### config.mk
export PLATFORM = ihp-sg13g2
export DESIGN_NAME = cacheline_adaptor
export DESIGN_NICKNAME = d
export VERILOG_FILES = /design/src/rtl/cacheline_adaptor_pkg.sv /design/src/rtl/cacheline_adaptor.sv
export SDC_FILE = /design/constraint.sdc
export NUM_CORES = 1
export LEC_CHECK = 0
export BUFFER_PORTS_ARGS = -buffer_cell sg13g2_buf_4
export CORE_UTILIZATION = 45
export CTS_CLUSTER_SIZE = 7
export DETAILED_ROUTE_END_ITERATION = 12
export PLACE_DENSITY = 0.75
export SYNTH_ARGS = -nofsm -noshare
export SYNTH_HDL_FRONTEND = slang
export SYNTH_SLANG_ARGS = --single-unit
### constraint.sdc
create_clock -name clk -period 3.15 [get_ports clk]
set_input_delay 0.315 -clock clk [delete_from_list [all_inputs] [get_ports clk]]
set_output_delay 0.315 -clock clk [all_outputs]
set_load 0.005 [all_outputs]
### src/rtl/cacheline_adaptor_pkg.sv
// Shared types and geometry for the cache-line to burst-memory adaptor.
// A 256-bit line moves as four 64-bit beats.
package cacheline_adaptor_pkg;

  localparam int unsigned LINE_W      = 256;
  localparam int unsigned BEAT_W      = 64;
  localparam int unsigned BEATS       = 4;
  localparam int unsigned OFFSET_BITS = 5;
  localparam int unsigned CNT_W       = 2;

  typedef enum logic [1:0] {
    StIdle,
    StRead,
    StWrite,
    StDone
  } state_e;

endpackage

### src/rtl/cacheline_adaptor.sv
// Converts one 256-bit line read/write into a four-beat 64-bit burst and back.
// The line buffer serves as both the read assembly buffer and the write source.
module cacheline_adaptor
  import cacheline_adaptor_pkg::*;
(
  input  logic                clk,
  input  logic                rst,
  input  logic [31:0]         pmem_address,
  input  logic                pmem_read,
  input  logic                pmem_write,
  input  logic [LINE_W-1:0]   pmem_wdata,
  output logic [LINE_W-1:0]   pmem_rdata,
  output logic                pmem_resp,
  output logic [31:0]         mem_address,
  output logic                mem_read,
  output logic                mem_write,
  output logic [BEAT_W-1:0]   mem_wdata,
  input  logic [BEAT_W-1:0]   mem_rdata,
  input  logic                mem_resp
);

  state_e                         r_state;
  state_e                         w_state_next;
  logic [CNT_W-1:0]               r_cnt;
  logic [BEATS-1:0][BEAT_W-1:0]   r_buf;
  logic [31:0]                    r_addr;
  logic                           w_accept;
  logic                           w_beat;
  logic                           w_last_beat;

  assign w_accept    = (r_state == StIdle) && (pmem_read || pmem_write);
  // Beats only count while a burst is in flight; strobes in IDLE/DONE are dropped.
  assign w_beat      = ((r_state == StRead) || (r_state == StWrite)) && mem_resp;
  assign w_last_beat = w_beat && (r_cnt == CNT_W'(BEATS - 1));

  always_ff @(posedge clk) begin
    if (rst) begin
      r_state <= StIdle;
    end else begin
      r_state <= w_state_next;
    end
  end

  always_comb begin
    w_state_next = r_state;
    case (r_state)
      StIdle: begin
        if (pmem_read) begin
          w_state_next = StRead;
        end else if (pmem_write) begin
          w_state_next = StWrite;
        end
      end
      StRead, StWrite: begin
        if (w_last_beat) begin
          w_state_next = StDone;
        end
      end
      StDone:  w_state_next = StIdle;
      default: w_state_next = StIdle;
    endcase
  end

  always_ff @(posedge clk) begin
    if (rst) begin
      r_cnt  <= '0;
      r_buf  <= '0;
      r_addr <= '0;
    end else if (w_accept) begin
      r_addr <= {pmem_address[31:OFFSET_BITS], {OFFSET_BITS{1'b0}}};
      r_buf  <= pmem_wdata;
      r_cnt  <= '0;
    end else if (w_beat) begin
      if (r_state == StRead) begin
        r_buf[r_cnt] <= mem_rdata;
      end
      r_cnt <= r_cnt + CNT_W'(1);
    end
  end

  always_comb begin
    mem_read    = (r_state == StRead);
    mem_write   = (r_state == StWrite);
    pmem_resp   = (r_state == StDone);
    mem_wdata   = r_buf[r_cnt];
    pmem_rdata  = r_buf;
    mem_address = r_addr;
  end

endmodule
==> qor.yml <==
run:
  cap_violations: 0
layout:
  antenna_cells_inserted: 0
  fin_cells: 2672
  final_net_count: 3024
  final_layout_size_suffix_gt1_frac: 0.295
  final_util: 0.671
  stdcell_area_um2: 43200
  fillers: 3039
  area_growth_pct: 48.0
timing:
  worstMarginPinSlew_ps: 417
  finalCritPeriodShare: 0.759
  fmax_ghz: 0.418
  finClkSkew_ps: 4.54
  hold_viol_final: 0
  hold_slack_ps: 162
  rsz0062_at_grt: "no"
  timing.setup.tns_ps: 0
  max_slew_margin: 0.834
  maxSlewViolCount: 0
  setup_viol_count_final: 0
  setup_ws_ps: 759
  fin_crit_ps: 2390
  fanout_violations: 0
synthesis:
  yosysWarningCount: 1
  netlist_instances: 1552
  ys_seq_area_frac: 0.482
  syn-cell-area_um2: 29200
  yosysUniqueCellTypes: 29
  ys_seq_elements: 287
  syn_avg_cell_area_um2: 18.8
outcome:
  status: "completed"
critical_path:
  endpoint_kind: "primary output"
  cp.required_ps: 2830
  cp.arrival_ps: 2080
  crit_type: "reg -> out"
  start_kind: "flop"
  path_max_fanout: 8
place:
  hpwlAfterDp_um: 82500
  post-place-ws_ps: 1070
  place_inst: 2615
  portBuffers: 701
  gp_congestion: 0.634
  dpl-instance-area_um2: 40800
route:
  post_drt_wl_per_cell_um: 37.1
  routed_wl_um: 99100
  viasPerCell: 6.28
  drtIter0Drc: 1367
  drtPass1Iterations: 5
  route.detailed.drc: 0
  dr_total_vias: 16800
  antenna_left: 0
clock_network:
  clock_latency_ps: 320
  cts_sinks: 287
  cts_max_level: 3
  cts_resized: 0
  clk_pin_slew_worst_paths_ps: 30
  cts_tree: "built"
  cts_buffer_depth: 3
  postCtsHoldBufs: 0
  cts_root_buffer: "buf_8"
  cts_buffers: 50
  post-cts-setup-buffers: 0
power_and_ir_drop:
  p_per_area_nw_per_um2: 257
  peakVddDrop_mv: 6.09
  power_mw: 11.1
  p_leak_nw: 1690
floorplan:
  io_pins: 712
  start_util: 0.453
  coreArea_um2: 64400
  tapCellCount: 0
  rows: 67
  die_h_um: 290
  die_w_um: 290
  die-area_um2: 83900
global_route:
  overflow: 0
  grt_pass1_wl_um: 143000
  grt_max_degree: 9
  grt_pass1_vias: 17100
  grt_use_total: 0.150
  antenna_found_initial: 0
hold_path:
  min_path_type: "in -> reg"
## Yosys cell counts, drive strengths merged
master	count	share of area
o21ai	1	0.00031
and3	1	0.00043
mux4	64	0.084
nand2	57	0.014
inv	3	0.00075
nand3b	1	0.00043
dfrbpq	287	0.48
nor2	260	0.065
tiehi	1	0.00025
a21oi	28	0.0087
and2	129	0.040
nor3	259	0.083
a221oi	257	0.13
nand3	1	0.00031
buf	191	0.089
tielo	1	0.00025
nand4	1	0.00037
xor2	3	0.0015
nand2b	3	0.00093
nor2b	4	0.0015
## registers in the layout, summed over array words and instances, names as in the netlist
register,flops
pmem_rdata,256
mem_address,27
r_cnt,2
r_state,2
## placed cells by master (no fill, tap or decap), types with 3 or more instances in the layout
cell / synthesis / final
buf_4: 30 / 702
dfrbpq_1: 287 / 287
tiehi: 1 / 287
nor2_1: 257 / 257
a221oi_1: 257 / 257
buf_1: 68 / 254
nor3_1: 248 / 248
and2_1: 129 / 129
mux4_1: 64 / 64
nand2_1: 55 / 55
buf_16: 1 / 48
a21oi_1: 28 / 28
nor3_2: 11 / 11
buf_8: 54 / 9
buf_2: 38 / 8
tielo: 1 / 5
nor2_2: 3 / 3
nand2b_1: 3 / 3
xor2_1: 3 / 3
## layout make-up
class / count / area, um2 / share of cell area
Multi-Input combinational cell: 1069 / 12500 / 0.290
Clock buffer: 57 / 2390 / 0.0553
Sequential cell: 287 / 14100 / 0.325
Timing Repair Buffer: 964 / 12100 / 0.280
Tie cell: 292 / 2120 / 0.0490
Inverter: 3 / 21.8 / 0.000504
## worst paths after layout
| path | start | end | slack [ps] | cells after the start |
|---|---|---|---|---|
| max | r_cnt[0] | mem_wdata[46] | 760 | 6 |
| min | pmem_address[10] | mem_address[10] | 160 | 3 |
| max reg2reg | r_cnt[0] | pmem_rdata[161] | 1030 | 8 |
| min reg2reg | mem_address[10] | mem_address[10] | 300 | 2 |
## power by group
| part | switching (mW) | internal [mW] |
|---|---|---|
| clock | 1.18 | 2.41 |
| combinational | 0.805 | 1.03 |
| sequential | 0.266 | 5.40 |
| total | 2.25 | 8.84 |
## critical path: stages (launching register included)
cell and delay [ps]:
dfrbpq_1 320, buf_1 230, buf_1 340, buf_1 360, buf_1 240, mux4_1 170
buf_4 80
## metal layers
layer	part of all wire	wire [um]	global-route usage
Metal3	0.45	44900	0.242
Metal5	0.00054	54	0
Metal4	0.045	4440	0.00724
Metal2	0.50	49700	0.364
## logic make-up after synthesis
group | Yosys count | synth area share
flops | 287 | 0.482
compound gates | 286 | 0.137
mux | 64 | 0.0835
xor+xnor | 3 | 0.00149
buf+inv | 194 | 0.0895
other cells | 2 | 0.000497
simple gates | 716 | 0.207
Power figures use the tool's default switching activity.
